<file path="src/rtl/fast_command_pkg.sv">
// rtl/fast_command_pkg.sv - fast-command indices, symbols and lookup shared by encoder and benches
package fast_command_pkg;

  localparam logic [3:0] CMD_IDLE       = 4'd0;
  localparam logic [3:0] CMD_LINK_RESET = 4'd1;
  localparam logic [3:0] CMD_BCR        = 4'd2;
  localparam logic [3:0] CMD_SYNC_TRIG  = 4'd3;
  localparam logic [3:0] CMD_L1A_CR     = 4'd4;
  localparam logic [3:0] CMD_CHARGE_INJ = 4'd5;
  localparam logic [3:0] CMD_L1A        = 4'd6;
  localparam logic [3:0] CMD_L1A_BCR    = 4'd7;
  localparam logic [3:0] CMD_WS_START   = 4'd8;
  localparam logic [3:0] CMD_WS_STOP    = 4'd9;
  localparam logic [3:0] NUM_CMDS       = 4'd10;

  localparam logic [7:0] SYM_IDLE       = 8'hF0;
  localparam logic [7:0] SYM_LINK_RESET = 8'h33;
  localparam logic [7:0] SYM_BCR        = 8'h5A;
  localparam logic [7:0] SYM_SYNC_TRIG  = 8'h55;
  localparam logic [7:0] SYM_L1A_CR     = 8'h66;
  localparam logic [7:0] SYM_CHARGE_INJ = 8'h69;
  localparam logic [7:0] SYM_L1A        = 8'h96;
  localparam logic [7:0] SYM_L1A_BCR    = 8'h99;
  localparam logic [7:0] SYM_WS_START   = 8'hA5;
  localparam logic [7:0] SYM_WS_STOP    = 8'hAA;

  // Last clk1280 cycle of a 40 MHz word; the next word is loaded on this edge
  localparam logic [4:0] PHASE_LAST     = 5'd31;

  // Map a command index to its 8-bit line symbol; unknown indices read as IDLE
  function automatic logic [7:0] cmd_symbol(input logic [3:0] idx);
    case (idx)
      CMD_IDLE:       cmd_symbol = SYM_IDLE;
      CMD_LINK_RESET: cmd_symbol = SYM_LINK_RESET;
      CMD_BCR:        cmd_symbol = SYM_BCR;
      CMD_SYNC_TRIG:  cmd_symbol = SYM_SYNC_TRIG;
      CMD_L1A_CR:     cmd_symbol = SYM_L1A_CR;
      CMD_CHARGE_INJ: cmd_symbol = SYM_CHARGE_INJ;
      CMD_L1A:        cmd_symbol = SYM_L1A;
      CMD_L1A_BCR:    cmd_symbol = SYM_L1A_BCR;
      CMD_WS_START:   cmd_symbol = SYM_WS_START;
      CMD_WS_STOP:    cmd_symbol = SYM_WS_STOP;
      default:        cmd_symbol = SYM_IDLE;
    endcase
  endfunction

endpackage

</file>
<file path="src/rtl/fc_cmd_fifo.sv">
// rtl/fc_cmd_fifo.sv - small command queue with extra-bit pointers and async active-low reset
module fc_cmd_fifo #(
  parameter int DEPTH  = 4,
  parameter int DATA_W = 4
) (
  input  logic              clk,
  input  logic              rst_n,
  input  logic              push,
  input  logic [DATA_W-1:0] push_data,
  input  logic              pop,
  output logic [DATA_W-1:0] head,
  output logic              full,
  output logic              empty
);

  localparam int AW = $clog2(DEPTH);

  logic [DATA_W-1:0] mem [DEPTH];
  logic [AW:0]       wr_ptr;
  logic [AW:0]       rd_ptr;
  logic              do_push;
  logic              do_pop;

  // Full when indices match but wrap bits differ; empty when pointers are identical
  always_comb begin
    empty   = (wr_ptr == rd_ptr);
    full    = (wr_ptr[AW] != rd_ptr[AW]) && (wr_ptr[AW-1:0] == rd_ptr[AW-1:0]);
    do_push = push && !full;
    do_pop  = pop && !empty;
    head    = mem[rd_ptr[AW-1:0]];
  end

  // Pointers advance and wrap by natural overflow; reset flushes the queue
  always_ff @(posedge clk or negedge rst_n) begin
    if (!rst_n) begin
      wr_ptr <= '0;
      rd_ptr <= '0;
    end else begin
      if (do_push) wr_ptr <= wr_ptr + 1'b1;
      if (do_pop)  rd_ptr <= rd_ptr + 1'b1;
    end
  end

  // Storage needs no reset: entries are only read between the pointers
  always_ff @(posedge clk) begin
    if (do_push) mem[wr_ptr[AW-1:0]] <= push_data;
  end

endmodule

</file>
<file path="src/rtl/fast_command_encoder.sv">
// rtl/fast_command_encoder.sv - ETROC2 fast-command serialiser: queue, word load, bit select, flip injection
module fast_command_encoder
  import fast_command_pkg::*;
#(
  parameter int FIFO_DEPTH             = 4,
  parameter int IDLE_WORDS_AFTER_RESET = 16
) (
  input  logic       clk1280,
  input  logic       reset,
  input  logic       cmdValid,
  input  logic [3:0] cmdCode,
  output logic       cmdReady,
  input  logic [7:0] flipMask,
  output logic       fc,
  output logic       wordStart,
  output logic       clk40,
  output logic       invalidCmd
);

  localparam int IDLE_W = (IDLE_WORDS_AFTER_RESET < 1) ? 1 : $clog2(IDLE_WORDS_AFTER_RESET + 1);
  localparam logic [IDLE_W-1:0] IDLE_INIT = IDLE_W'(IDLE_WORDS_AFTER_RESET);

  logic [4:0]        phase;
  logic [4:0]        phase_next;
  logic [7:0]        tx_word;
  logic [7:0]        word_next;
  logic [IDLE_W-1:0] idle_cnt;
  logic              load;
  logic              pop;
  logic              accept;
  logic              code_ok;
  logic              push;
  logic              fifo_full;
  logic              fifo_empty;
  logic [3:0]        fifo_head;

  fc_cmd_fifo #(
    .DEPTH  (FIFO_DEPTH),
    .DATA_W (4)
  ) u_fifo (
    .clk       (clk1280),
    .rst_n     (reset),
    .push      (push),
    .push_data (cmdCode),
    .pop       (pop),
    .head      (fifo_head),
    .full      (fifo_full),
    .empty     (fifo_empty)
  );

  // Handshake: out-of-range codes are consumed but never enter the queue
  always_comb begin
    cmdReady = !fifo_full;
    accept   = cmdValid && cmdReady;
    code_ok  = (cmdCode < NUM_CMDS);
    push     = accept && code_ok;
  end

  // Next word: at the word boundary load IDLE during lock window, else queue head, else IDLE
  always_comb begin
    phase_next = phase + 5'd1;
    load       = (phase == PHASE_LAST);
    word_next  = tx_word;
    pop        = 1'b0;
    if (load) begin
      word_next = SYM_IDLE ^ flipMask;
      if ((idle_cnt == '0) && !fifo_empty) begin
        pop       = 1'b1;
        word_next = cmd_symbol(fifo_head) ^ flipMask;
      end
    end
  end

  // Phase, word and serial bit registers; fc picks from next-state values so it is a clean flop
  always_ff @(posedge clk1280 or negedge reset) begin
    if (!reset) begin
      phase      <= '0;
      tx_word    <= SYM_IDLE;
      fc         <= SYM_IDLE[7];
      idle_cnt   <= IDLE_INIT;
      invalidCmd <= 1'b0;
    end else begin
      phase      <= phase_next;
      tx_word    <= word_next;
      // ~bitIdx equals 7-bitIdx for a 3-bit index, giving MSB-first order
      fc         <= word_next[~phase_next[4:2]];
      if (load && (idle_cnt != '0)) idle_cnt <= idle_cnt - IDLE_W'(1);
      invalidCmd <= accept && !code_ok;
    end
  end

  // Word-aligned strobes derived straight from the phase register
  always_comb begin
    wordStart = (phase[4:2] == 3'd0);
    clk40     = phase[4];
  end

endmodule

</file>
<file path="config.mk">
export PLATFORM = ihp-sg13g2
export DESIGN_NAME = fast_command_encoder
export DESIGN_NICKNAME = d
export VERILOG_FILES = /design/src/rtl/fast_command_pkg.sv /design/src/rtl/fc_cmd_fifo.sv /design/src/rtl/fast_command_encoder.sv
export SDC_FILE = /design/constraint.sdc
export NUM_CORES = 1
export LEC_CHECK = 0
export BUFFER_PORTS_ARGS = -buffer_cell sg13g2_buf_1
export CAP_MARGIN = 20
export CORE_ASPECT_RATIO = 0.9
export CORE_MARGIN = 22
export CORE_UTILIZATION = 60
export DETAILED_ROUTE_END_ITERATION = 12
export PLACE_DENSITY = 0.83
export SYNTH_ARGS = -nofsm -noshare
export SYNTH_HDL_FRONTEND = slang
export SYNTH_SLANG_ARGS = --single-unit
</file>
<file path="constraint.sdc">
create_clock -name clk1280 -period 2.85 [get_ports clk1280]
set_clock_uncertainty 0.1 [all_clocks]
set_input_delay 0.285 -clock clk1280 [delete_from_list [all_inputs] [get_ports clk1280]]
set_output_delay 0.285 -clock clk1280 [all_outputs]
set_load 0.01 [all_outputs]
</file>
==> impl_metrics.ini <==
[run_status]
status = complete, no violations

[cts]
clk_pin_slew_worst_paths_ns = 0.04
cts_buffers = 9
clockBufferDepth = 2
cts.htree.levels = 3
cts_tree = done
root_buffer = buf_4
cts_hold_buf = 0
post-cts-setup-buffers = 0
clock-sinks = 42
cts_resized = 0
clk_latency_ns = 0.23

[worst_setup_path]
arrival_ns = 1.59
worstReg2RegStart = u_fifo.rd_ptr[0]
crit_type = reg2reg
critical_path_required_ns = 2.86
r2r_setup_slack_ns = 1.27
crit_fanout = 8
cp-startpoint = u_fifo.rd_ptr[0]
end_kind = flip-flop
startpoint_type = flip-flop

[floorplan]
die_w_um = 130.7
coreArea_mm2 = 0.006532
die_area_mm2 = 0.01594
start_util_pct = 62.11
taps = 0
io_pins = 20
rows = 20
die_h_um = 122.0

[detailed_routing]
drc = 0
first_pass_iters = 4
ant_nets = 0
avgRoutedWirePerCell_um = 22.64
vias_per_cell = 6.023
vias = 1566
drtIter0Drc = 78
wirelength_um = 5886

[synth]
yosysUniqueCellTypes = 34
synth-main-ff-cell = dfrbpq_1
ys_seq_area_share_pct = 50.72
synth_cells = 210
syn_avg_cell_area_um2 = 19.32
ys_ff_latch = 42
syn-cell-area_mm2 = 0.004057
yosysWarnings = 1

[grt]
antenna_found_initial = 0
grt_usage_pct = 5.424
grt_start_max_net_pins = 9
grt_pass1_vias = 1609
grt_pass1_wl_um = 9504
grt_overflow_total = 0

[timing]
timing.hold.ws_ns = 0.1308
drv_fanout = 0
finalHoldViolCount = 0
tns_ns = 0
worst_pin_slew_ns = 0.2886
clock.fmax_mhz = 633.1
drv_slew = 0
grt_setup_unrepaired = false
max_slew_margin_pct = 88.49
finalSetupViolCount = 0
min_period_over_period_pct = 55.42
period_needed_ns = 1.580

[placed_design]
portBuffers = 19
place_area_mm2 = 0.004253
place_hpwl_um = 4561
gp_congestion = 0.4966

[cells_and_area]
layout_commonest_cell = dfrbpq_1
n_antenna_cell = 0
finish.instance_area_mm2 = 0.004416
drive_gt1_share_pct = 8.462
area_growth_pct = 8.855
layout_common_cells = dfrbpq_1 (42), buf_1 (28), mux2_1 (19)
nets = 271

[power]
leakage_nw = 153.8
power_density_mw_per_mm2 = 367.4
irDropWorstVdd_mv = 2.833
p_total_w = 0.001623

[job]
max_cap_violations = 0

[hold_path]
min_path_type = in2reg
hold_start = cmdValid
==> worst max-delay path, cell delays in order, from the launching register on <==
cell and delay (ns):
dfrbpq_1 0.36, mux4_1 0.34, buf_1 0.15, nor2_2 0.11, mux2_1 0.19, nor2b_1 0.08, nor3_2 0.08, nor2_2 0.05
==> report_power, final <==
group          switching, W  internal, W
combinational      0.000155     0.000181
clock              0.000133     0.000122
sequential        0.0000618     0.000970
total              0.000350      0.00127
==> synthesized netlist by cell type, drive strengths merged (4+ instances only) <==
cell type | instances | area share [%]
a21oi | 7 | 1.6
nand2b | 4 | 0.89
xor2 | 6 | 2.1
nor2 | 14 | 3.0
nand2 | 17 | 3.1
nor2b | 6 | 1.4
nand4 | 5 | 1.3
mux2 | 19 | 8.5
mux4 | 4 | 3.8
xnor2 | 15 | 5.4
dfrbpq | 42 | 51
o21ai | 17 | 3.8
nor3 | 9 | 2.5
nand3 | 11 | 2.5
buf | 8 | 2.9
or2 | 4 | 0.89
inv | 6 | 0.94
==> state kept, by name (all words and copies together) (netlist names) <==
name / count
idle_cnt: 5
fc: 1
phase: 5
u_fifo.rd_ptr: 3
invalidCmd: 1
u_fifo.wr_ptr: 3
u_fifo.mem: 16
tx_word: 8
==> cell families after synthesis <==
family / count (synthesis) / share of synthesized area [%]
other: 1 / 0.1789
xor gates and xnor gates: 21 / 7.514
DFF: 42 / 50.72
muxes: 23 / 12.25
buffers and inverters: 14 / 3.802
and+or+nand+nor: 79 / 18.43
AOI/OAI and AO/OA: 30 / 7.108
==> cell type report <==
class / count / area (um^2)
clock buffer: 9 / 130.6
clock inverter: 6 / 32.66
fill: 312 / 2116
inverter: 6 / 38.10
multi-input combinational: 153 / 1838
sequential: 42 / 2058
tie: 16 / 116.1
timing repair buffer: 28 / 203.2
==> final timing paths <==
check	endpoint	cells after the start
max	tx_word[1]	7
min	invalidCmd	3
max reg2reg	tx_word[1]	7
min reg2reg	tx_word[7]	2
max in group asynchronous	tx_word[2]	2
min in group asynchronous	idle_cnt[3]	1
==> per-stage QoR <==
step	utilization, %	worst slack, ns	instances
2_1_floorplan	-	1.562	225
3_3_place_gp	65.11	1.343	245
3_5_place_dp	65.11	1.299	245
4_1_cts	67.61	1.281	260
5_1_grt	67.61	1.182	260
6_report	67.61	1.270	260
==> metal layers <==
layer   up-vias  part of all wire [%]  routed length, um  GRT usage [%]
Metal5        -                     0                  0              0
Metal4        0                   2.3                137              0
Metal3       26                    45               2622          8.279
Metal2      693                    53               3127          14.36
Metal1      847                     -                  -              -
No activity file was read; power rests on OpenSTA's default activity.
